## src/rtl/spi_reg_bridge.sv

```systemverilog
// spi_reg_bridge: SPI slave byte stream to register bus bridge.
// Frame start sends SYNC_BYTE; cmd byte bit7 selects read/write,
// low bits load the address; data bytes write or burst-read with
// auto-increment.
// Ports: i_sys_clk/i_sys_rst_n clock and async low reset;
//   i_ssn, i_rx_data, i_rx_ready, i_tx_ready, o_csn, o_tx_data,
//   o_tx_wr, o_rx_rd to the SPI slave; o_reg_addr, o_reg_wdata,
//   o_reg_wr, o_reg_rd, i_reg_rdata to the register file;
//   o_tx_overrun sticky status, o_frame_cnt completed frames.
module spi_reg_bridge #(
  parameter logic [7:0] SYNC_BYTE = 8'hA5,
  parameter int         ADDR_W    = 7
) (
  input  logic              i_sys_clk,
  input  logic              i_sys_rst_n,
  input  logic              i_ssn,
  input  logic [7:0]        i_rx_data,
  input  logic              i_rx_ready,
  input  logic              i_tx_ready,
  output logic              o_csn,
  output logic [7:0]        o_tx_data,
  output logic              o_tx_wr,
  output logic              o_rx_rd,
  output logic [ADDR_W-1:0] o_reg_addr,
  output logic [7:0]        o_reg_wdata,
  output logic              o_reg_wr,
  output logic              o_reg_rd,
  input  logic [7:0]        i_reg_rdata,
  output logic              o_tx_overrun,
  output logic [15:0]       o_frame_cnt
);

  typedef enum logic [2:0] {
    IDLE,
    CMD,
    WRITE,
    READ_REQ,
    READ_LOAD,
    READ_WAIT
  } state_t;

  state_t state, state_nx;

  logic              ssn_q;
  logic              rx_q;
  logic              fall_q;
  logic              strb;
  logic              rx_edge;
  logic [7:0]        rx_byte;
  logic [7:0]        tx_q;
  logic [ADDR_W-1:0] addr;
  logic              got_cmd;
  logic              ovr;
  logic [15:0]       cnt;

  logic              ssn_rise;
  logic              byte_ok;
  logic              abort;
  logic              tx_wr;
  logic [7:0]        tx_now;
  logic              reg_wr;
  logic              reg_rd;
  logic              ld_addr;
  logic              inc_addr;

  // Rising edge of i_ssn is taken straight from the pin so the
  // abort lands on the very next cycle; a byte strobe that meets
  // it is dropped.
  assign rx_edge  = i_rx_ready & ~rx_q & ~i_ssn;
  assign ssn_rise = i_ssn & ~ssn_q;
  assign byte_ok  = strb & ~ssn_rise;
  assign abort    = ssn_rise & (state != IDLE);

  always_ff @(posedge i_sys_clk or negedge i_sys_rst_n) begin
    if (!i_sys_rst_n) begin
      ssn_q   <= 1'b1;
      rx_q    <= 1'b0;
      fall_q  <= 1'b0;
      strb    <= 1'b0;
      rx_byte <= '0;
    end else begin
      ssn_q  <= i_ssn;
      rx_q   <= i_rx_ready;
      fall_q <= ssn_q & ~i_ssn;
      strb   <= rx_edge;
      if (rx_edge) rx_byte <= i_rx_data;
    end
  end

  always_ff @(posedge i_sys_clk or negedge i_sys_rst_n) begin
    if (!i_sys_rst_n) state <= IDLE;
    else              state <= state_nx;
  end

  always_comb begin
    state_nx = state;
    tx_wr    = 1'b0;
    tx_now   = tx_q;
    reg_wr   = 1'b0;
    reg_rd   = 1'b0;
    ld_addr  = 1'b0;
    inc_addr = 1'b0;
    unique case (state)
      IDLE: begin
        if (fall_q) begin
          state_nx = CMD;
          tx_wr    = 1'b1;
          tx_now   = SYNC_BYTE;
        end
      end
      CMD: begin
        if (byte_ok) begin
          ld_addr  = 1'b1;
          state_nx = rx_byte[7] ? READ_REQ : WRITE;
        end
      end
      WRITE: begin
        if (byte_ok) begin
          reg_wr   = 1'b1;
          inc_addr = 1'b1;
        end
      end
      READ_REQ: begin
        reg_rd   = 1'b1;
        state_nx = READ_LOAD;
      end
      READ_LOAD: begin
        tx_wr    = 1'b1;
        tx_now   = i_reg_rdata;
        inc_addr = 1'b1;
        state_nx = READ_WAIT;
      end
      READ_WAIT: begin
        if (byte_ok) state_nx = READ_REQ;
      end
      default: state_nx = IDLE;
    endcase
    if (abort) state_nx = IDLE;
  end

  always_ff @(posedge i_sys_clk or negedge i_sys_rst_n) begin
    if (!i_sys_rst_n) begin
      addr    <= '0;
      tx_q    <= '0;
      got_cmd <= 1'b0;
      ovr     <= 1'b0;
      cnt     <= '0;
    end else begin
      if (ld_addr)       addr <= rx_byte[ADDR_W-1:0];
      else if (inc_addr) addr <= addr + ADDR_W'(1);
      if (tx_wr) tx_q <= tx_now;
      if (tx_wr && !i_tx_ready) ovr <= 1'b1;
      if (abort) begin
        got_cmd <= 1'b0;
        if (got_cmd) cnt <= cnt + 16'd1;
      end else if (ld_addr) begin
        got_cmd <= 1'b1;
      end
    end
  end

  assign o_csn        = 1'b0;
  assign o_tx_data    = tx_now;
  assign o_tx_wr      = tx_wr;
  assign o_rx_rd      = strb;
  assign o_reg_addr   = addr;
  assign o_reg_wdata  = rx_byte;
  assign o_reg_wr     = reg_wr;
  assign o_reg_rd     = reg_rd;
  assign o_tx_overrun = ovr;
  assign o_frame_cnt  = cnt;

endmodule
```

## config.mk

```make
export PLATFORM = ihp-sg13g2
export DESIGN_NAME = spi_reg_bridge
export DESIGN_NICKNAME = d
export VERILOG_FILES = /design/src/rtl/spi_reg_bridge.sv
export SDC_FILE = /design/constraint.sdc
export NUM_CORES = 1
export LEC_CHECK = 0
export ABC_AREA = 1
export BUFFER_PORTS_ARGS = -buffer_cell sg13g2_buf_2
export CAP_MARGIN = 0
export CORE_ASPECT_RATIO = 2
export CORE_MARGIN = 30
export CORE_UTILIZATION = 30
export DETAILED_ROUTE_END_ITERATION = 8
export PLACE_DENSITY = 0.58
export SLEW_MARGIN = 20
export SYNTH_ARGS = -nofsm -noshare
export SYNTH_HDL_FRONTEND = slang
export SYNTH_SLANG_ARGS = --single-unit
```

## constraint.sdc

```tcl
create_clock -name i_sys_clk -period 1.65 [get_ports i_sys_clk]
set_input_delay 0.165 -clock i_sys_clk [delete_from_list [all_inputs] [get_ports i_sys_clk]]
set_output_delay 0.165 -clock i_sys_clk [all_outputs]
set_load 0.05 [all_outputs]
```

## ihp-sg13g2_excerpts/config.mk

```make
# Some lines of ihp-sg13g2/config.mk
# The design's config.mk overrides what is set with ?=.
export DONT_USE_CELLS += \
sg13g2_lgcp_1 \
sg13g2_sighold \
sg13g2_slgcp_1 \
sg13g2_dfrbp_2
export IO_PLACER_V ?= Metal2
export IO_PLACER_H ?= Metal3
export CORE_MARGIN ?= 17.5
export PLACE_DENSITY ?= 0.65
export MIN_ROUTING_LAYER    ?= Metal2
export MAX_ROUTING_LAYER    ?= Metal5
```

## ihp-sg13g2_excerpts/tech.lef

```lef
# Some lines of ihp-sg13g2/lef/sg13g2_tech.lef
LAYER Metal2
  TYPE ROUTING ;
  DIRECTION VERTICAL ;
  PITCH 0.48 ;
  WIDTH 0.20 ;
END Metal2
LAYER Metal3
  TYPE ROUTING ;
  DIRECTION HORIZONTAL ;
  PITCH 0.42 ;
  WIDTH 0.20 ;
END Metal3
LAYER Metal4
  TYPE ROUTING ;
  DIRECTION VERTICAL ;
  PITCH 0.48 ;
  WIDTH 0.20 ;
END Metal4
LAYER Metal5
  TYPE ROUTING ;
  DIRECTION HORIZONTAL ;
  PITCH 0.42 ;
  WIDTH 0.20 ;
END Metal5
# Some lines of ihp-sg13g2/lef/sg13g2_stdcell.lef
SITE CoreSite
  CLASS CORE ;
  SIZE 0.48 BY 3.78 ;
END CoreSite
```

## ihp-sg13g2_excerpts/setRC.tcl

```tcl
# Some lines of ihp-sg13g2/setRC.tcl
# kohm/um and pF/um, for estimates until the routed wires are extracted.
set_layer_rc -layer Metal2 -resistance 2.53519E-03 -capacitance 1.69121E-04
set_layer_rc -layer Metal3 -resistance 1.54329E-03 -capacitance 1.82832E-04
set_layer_rc -layer Metal4 -resistance 6.31424E-04 -capacitance 1.66454E-04
set_layer_rc -layer Metal5 -resistance 6.84051E-04 -capacitance 8.57431E-05
set_wire_rc -signal -resistance 2.07259E-03 -capacitance 1.73072E-04
set_wire_rc -clock -resistance 2.48603E-03 -capacitance 1.44812E-04
```

## ihp-sg13g2_excerpts/cells.lib

```liberty
/* An excerpt, not the whole library; the values are those that the flow read. Cells: for some kinds
   of gate, the type with the most total area after synthesis. Some cells of the worst setup path
   after synthesis are included. Delay tables are given for some arcs of that path. Of an arc's
   conditions, only those that set its delay on the path are kept. Other cells, attributes and
   tables are omitted. */
/* ihp-sg13g2/lib/sg13g2_stdcell_typ_1p20V_25C.lib */
library (sg13g2_stdcell_typ_1p20V_25C) {
  delay_model : table_lookup;
  capacitive_load_unit (1,pf);
  leakage_power_unit : "1pW";
  time_unit : "1ns";
  voltage_unit : "1V";
  nom_temperature : 25;
  nom_voltage : 1.2;
  operating_conditions (sg13g2_stdcell_typ_1p20V_25C) {
    process : 1;
    temperature : 25;
    voltage : 1.2;
  }
  lu_table_template (TIMING_DELAY_7x7ds1) {
    variable_1 : input_net_transition;
    variable_2 : total_output_net_capacitance;
  }
  cell (sg13g2_dfrbpq_1) {
    area : 48.9888;
    cell_leakage_power : 510.516;
    pin (Q) {
      direction : "output";
      function : "IQ";
    }
    pin (CLK) {
      direction : "input";
      capacitance : 0.00276968;
    }
    pin (D) {
      direction : "input";
      capacitance : 0.00141962;
    }
    pin (RESET_B) {
      direction : "input";
      capacitance : 0.00508666;
    }
    ff (IQ,IQN) {
      clear : "RESET_B'";
      clocked_on : "CLK";
      next_state : "D";
    }
  }
  cell (sg13g2_inv_1) {
    area : 5.4432;
    cell_leakage_power : 63.0032;
    pin (Y) {
      direction : "output";
      function : "!(A)";
    }
    pin (A) {
      direction : "input";
      capacitance : 0.00286745;
    }
  }
  cell (sg13g2_nand4_1) {
    area : 10.8864;
    pin (Y) {
      direction : "output";
      function : "!(A*B*C*D)";
      timing () {
        related_pin : "A";
        timing_sense : negative_unate;
        timing_type : combinational;
        cell_fall (TIMING_DELAY_7x7ds1) {
          index_1 ("0.0186, 0.0966, 0.174, 0.3294, 0.6408, 1.263, 2.5074");
          index_2 ("0.001, 0.0234, 0.039, 0.0648, 0.108, 0.18, 0.3");
          values ( \
            "0.0571422, 0.23621, 0.358715, 0.560983, 0.899797, 1.46363, 2.40448", \
            "0.0832838, 0.269501, 0.392465, 0.595222, 0.934148, 1.49842, 2.43911", \
            "0.101703, 0.302745, 0.426483, 0.629321, 0.968394, 1.53301, 2.47339", \
            "0.128065, 0.362824, 0.492718, 0.69756, 1.03638, 1.60097, 2.54196", \
            "0.166688, 0.458366, 0.607765, 0.829731, 1.17673, 1.74079, 2.68016", \
            "0.222943, 0.598115, 0.783269, 1.04512, 1.43144, 2.02012, 2.9652", \
            "0.306275, 0.798252, 1.03454, 1.36326, 1.83016, 2.50546, 3.51282" \
          );
        }
      }
    }
    pin (A) {
      direction : "input";
      capacitance : 0.00287103;
    }
    pin (B) {
      direction : "input";
      capacitance : 0.00301034;
    }
    pin (C) {
      direction : "input";
      capacitance : 0.00302907;
    }
    pin (D) {
      direction : "input";
      capacitance : 0.00299934;
    }
  }
  cell (sg13g2_nor2_1) {
    area : 7.2576;
    cell_leakage_power : 82.9235;
    pin (Y) {
      direction : "output";
      function : "!(A+B)";
    }
    pin (A) {
      direction : "input";
      capacitance : 0.00304068;
    }
    pin (B) {
      direction : "input";
      capacitance : 0.00291906;
    }
  }
  cell (sg13g2_o21ai_1) {
    area : 9.072;
    cell_leakage_power : 126.64;
    pin (Y) {
      direction : "output";
      function : "!((A1+A2)*B1)";
    }
    pin (A1) {
      direction : "input";
      capacitance : 0.00337155;
    }
    pin (A2) {
      direction : "input";
      capacitance : 0.0033406;
    }
    pin (B1) {
      direction : "input";
      capacitance : 0.00320963;
    }
  }
  cell (sg13g2_xnor2_1) {
    area : 14.5152;
    pin (Y) {
      direction : "output";
      function : "!(A^B)";
      timing () {
        related_pin : "B";
        timing_sense : positive_unate;
        timing_type : combinational;
        when : "A";
        cell_fall (TIMING_DELAY_7x7ds1) {
          index_1 ("0.0186, 0.0966, 0.174, 0.3294, 0.6408, 1.263, 2.5074");
          index_2 ("0.001, 0.0234, 0.039, 0.0648, 0.108, 0.18, 0.3");
          values ( \
            "0.0719399, 0.16319, 0.226812, 0.332832, 0.510714, 0.807499, 1.30246", \
            "0.103958, 0.197621, 0.261463, 0.36738, 0.544958, 0.841922, 1.3369", \
            "0.124748, 0.219568, 0.283388, 0.389361, 0.566959, 0.863857, 1.35867", \
            "0.154555, 0.252014, 0.315671, 0.421833, 0.598694, 0.895938, 1.39053", \
            "0.19492, 0.296388, 0.360298, 0.466335, 0.643191, 0.939194, 1.43381", \
            "0.244924, 0.354675, 0.419307, 0.524735, 0.701758, 0.997893, 1.49123", \
            "0.304219, 0.432399, 0.497355, 0.60497, 0.782212, 1.07803, 1.5721" \
          );
        }
      }
    }
    pin (A) {
      direction : "input";
      capacitance : 0.00562179;
    }
    pin (B) {
      direction : "input";
      capacitance : 0.00508831;
    }
  }
}
```

; Cells and area after synthesis, for the excerpt's cell types
[synth_cell_usage]
columns = cell, count, total_area_um2
row1 = dfrbpq_1, 48, 2351.5
row2 = o21ai_1, 25, 226.8
row3 = inv_1, 35, 190.5
row4 = nor2_1, 18, 130.6
row5 = xnor2_1, 7, 101.6
row6 = nand4_1, 3, 32.7
row7 = types not in the excerpt (18), 80, 814.6
row8 = all cells, 216, 3848.2

; Slew, load and delay along the worst setup path after synthesis
; No wires, ideal clock.
[synth_path_start]
path_type = register -> register
launch_clk_at_ns = 0.0000
[synth_arcs]
columns = cell, pins, edge_in_out, input_slew_ns, output_load_pF, arc_delay_ns, out_arrival_ns
row1 = dfrbpq_1, CLK to Q, rise to rise, 0.0000, 0.0588, 0.3108, 0.3108
row2 = nand2_1, B to Y, rise to fall, 0.2448, 0.0061, 0.1136, 0.4244
row3 = nor2_1, A to Y, fall to rise, 0.0839, 0.0060, 0.0925, 0.5170
row4 = nand2_1, A to Y, rise to fall, 0.0766, 0.0090, 0.0858, 0.6028
row5 = nor3_2, B to Y, fall to rise, 0.0894, 0.0137, 0.1447, 0.7475
row6 = nand4_1, A to Y, rise to fall, 0.1410, 0.0159, 0.2230, 0.9705
row7 = nor3_2, C to Y, fall to rise, 0.2270, 0.0166, 0.1731, 1.1436
row8 = nand4_1, A to Y, rise to fall, 0.1642, 0.0073, 0.1554, 1.2990
row9 = xnor2_1, B to Y, fall to fall, 0.1450, 0.0014, 0.1188, 1.4178
[synth_path_end]
t_arrival_ns = 1.4178
t_required_ns = 1.5203
setup_slack_ns = 0.1025

==> flow_metrics.py <==
metrics = {
    "pwr": {
        "power.density_mw_per_mm2": 819,
        "p_leak_nw": 515,
        "max-vdd-ir-drop_v": 0.00295,
    },
    "global_route": {
        "grt_max_degree": 9,
        "grt_usage_pct": 3.75,
        "grt_pass1_wl_um": 12000,
        "antenna_found_initial": 0,
        "gr-total-overflow": 0,
        "grt_pass1_vias": 1718,
    },
    "die": {
        "die_area_mm2": 0.0308,
        "start_util_pct": 30.4,
        "die_height_um": 220,
        "fp.dieW_um": 140,
        "tapCellCount": 0,
        "row_count": 42,
        "fp.coreArea_mm2": 0.0127,
        "io_pins": 66,
    },
    "synth": {
        "synth.net_count": 237,
        "synth_area_mm2": 0.00385,
        "synth_compound_area_share_pct": 9.47,
        "synth_seq_cells": 48,
        "synth-xor-area-share_pct": 4.90,
        "ys_seq_area_share_pct": 61.1,
        "synth_comb_area_leader": "simple AND/OR/NAND/NOR gates",
        "synth-simple-area-share_pct": 15.4,
        "yosys_warnings": 1,
        "postSynthCellCount": 216,
        "synthMuxAreaShare_pct": 2.83,
        "ys_types": 24,
        "avgSynthCellArea_um2": 17.8,
    },
    "routing": {
        "routedWlPerCell_um": 27.4,
        "drc_errors": 0,
        "dr_total_vias": 1637,
        "finalWirelength_um": 8230,
        "firstDrtPassIters": 4,
        "ant_nets": 0,
        "routed_via_density": 5.46,
        "drt_iter0_drc": 73,
    },
    "clocking": {
        "cts_tree": "done",
        "cts_resized": 0,
        "cts_setup_buffers": 0,
        "clock_sinks": 48,
        "cts_hold_buf": 0,
        "cts.reportedPaths.clkPinSlew_ns": 0.03,
        "cts_buffers": 9,
        "cts_htree_levels": 3,
        "clkLatencyLatePin_ns": 0.18,
        "root_buffer": "buf_8",
        "ctsLongestPathBuffers": 2,
    },
    "sta": {
        "worst_pin_slew_ns": 0.264,
        "period_share_pct": 86.0,
        "slew_headroom_pct": 89.5,
        "fmax_mhz": 705,
        "hold_viol_final": 0,
        "rsz0062_at_grt": "no",
        "whs_ns": 0.0849,
        "maxSlewViolCount": 0,
        "skew_ns": 0.00275,
        "finalSetupViolCount": 0,
        "fin_crit_ns": 1.42,
        "drv_fanout": 0,
        "fin_tns_setup_ns": 0,
    },
    "status": {
        "status": "completed",
    },
    "final_layout": {
        "drive_gt1_share_pct": 27.7,
        "final_nets": 323,
        "area_delta_synth_final_pct": 22.9,
        "utilization_pct": 37.4,
        "diodes": 0,
    },
    "worst_setup_path": {
        "rr_worst_depth": 8,
        "rrSetupSlack_ns": 0.24,
        "cp.arrival_ns": 1.25,
        "worstPathRequired_ns": 1.48,
        "critPathCaptureType": "primary output",
        "start_kind": "flop",
        "critical_path.max_fanout": 8,
        "critPathKind": "reg -> out",
    },
    "placed_design": {
        "dp_hpwl_um": 6840,
        "io_buffers": 64,
        "gp_congestion": 0.531,
    },
    "job": {
        "maxCapViolations": 0,
    },
    "hold_path": {
        "min_path_type": "in -> reg",
        "hold_depth": 1,
    },
}
Yosys cell counts, drive strengths merged:
| cell type | count | area share [%] |
|---|---|---|
| buf | 3 | 0.57 |
| nor3 | 11 | 3.0 |
| a22oi | 3 | 0.85 |
| nand3b | 1 | 0.33 |
| xor2 | 6 | 2.3 |
| nand2 | 19 | 3.8 |
| o21ai | 25 | 5.9 |
| dfrbpq | 48 | 61 |
| and2 | 2 | 0.47 |
| nand4 | 3 | 0.85 |
| mux2 | 6 | 2.8 |
| a21oi | 10 | 2.4 |
| tielo | 1 | 0.19 |
| nor4 | 1 | 0.28 |
| nand3 | 6 | 1.4 |
| a221oi | 1 | 0.38 |
| xnor2 | 7 | 2.6 |
| nor2 | 19 | 3.7 |
| nor2b | 7 | 1.7 |
| inv | 37 | 5.5 |
final cells by class:
type / instances / area, µm²
clock buffer: 9 / 212
fill: 832 / 7920
inverter: 37 / 212
multi-input combinational: 127 / 1260
sequential: 48 / 2350
tie: 1 / 7.26
timing repair buffer: 78 / 686
metal layers:
layer | vias to the layer above | routed length (µm) | GRT usage [%]
Metal1 | 909 | - | -
Metal2 | 709 | 4650 | 10.0
Metal3 | 19 | 3510 | 5.50
Metal4 | 0 | 63 | 0
Metal5 | - | 0 | 0
final timing paths:
check	start	to
min in group asynchronous	i_sys_rst_n	o_reg_addr[5]
setup reg to reg	o_frame_cnt[0]	o_frame_cnt[14]
setup / recovery	state[0]	o_tx_data[3]
hold reg to reg	ssn_q	fall_q
max in group asynchronous	i_sys_rst_n	o_frame_cnt[2]
hold / removal	i_rx_ready	rx_q
where the power goes:
part	switching [mW]	internal (mW)
combinational	0.815	0.332
sequential	0.114	1.93
clock	0.281	0.401
placed cells by master, fill, tap and decap left out, drive strengths merged:
master / count
buf: 87
dfrbpq: 48
inv: 37
o21ai: 25
nand2: 19
nor2: 19
nor3: 11
a21oi: 10
nor2b: 7
xnor2: 7
nand3: 6
xor2: 6
mux2: 6
a22oi: 3
nand4: 3
and2: 2
nor4: 1
nand3b: 1
a221oi: 1
tielo: 1
flip-flops by register name, summed over array words and instances, names as in the netlist:
name and flops:
state 3, o_reg_addr 7, o_reg_wdata 8, rx_q 1
o_frame_cnt 16, tx_q 8, o_rx_rd 1, o_tx_overrun 1
fall_q 1, got_cmd 1, ssn_q 1
worst max-delay path, cell delays in order, from the launching register on:
cell and delay [ns]:
dfrbpq_1 0.20, nor2_2 0.09, nand2_1 0.17, buf_1 0.16
buf_1 0.16, o21ai_1 0.12, buf_2 0.17
cell families after synthesis:
logic type                after synthesis
and+or+nand+nor                        69
DFF                                    48
buffers and inverters                  40
AOI/OAI and AO/OA                      39
xor gates and xnor gates               13
muxes                                   6
other                                   1
stage by stage:
stage / setup slack [ns] / power [mW] / std cells / area, µm²
floorplan: 0.102 / 2.84 / 216 / 3850
global placement: 0.294 / 3.22 / 291 / 4510
detailed placement: 0.237 / 3.23 / 291 / 4510
CTS: 0.125 / 3.92 / 300 / 4720
global route: 0.0722 / 4.05 / 300 / 4730
finish: 0.232 / 3.87 / 300 / 4730
Power figures use the tool's default switching activity.
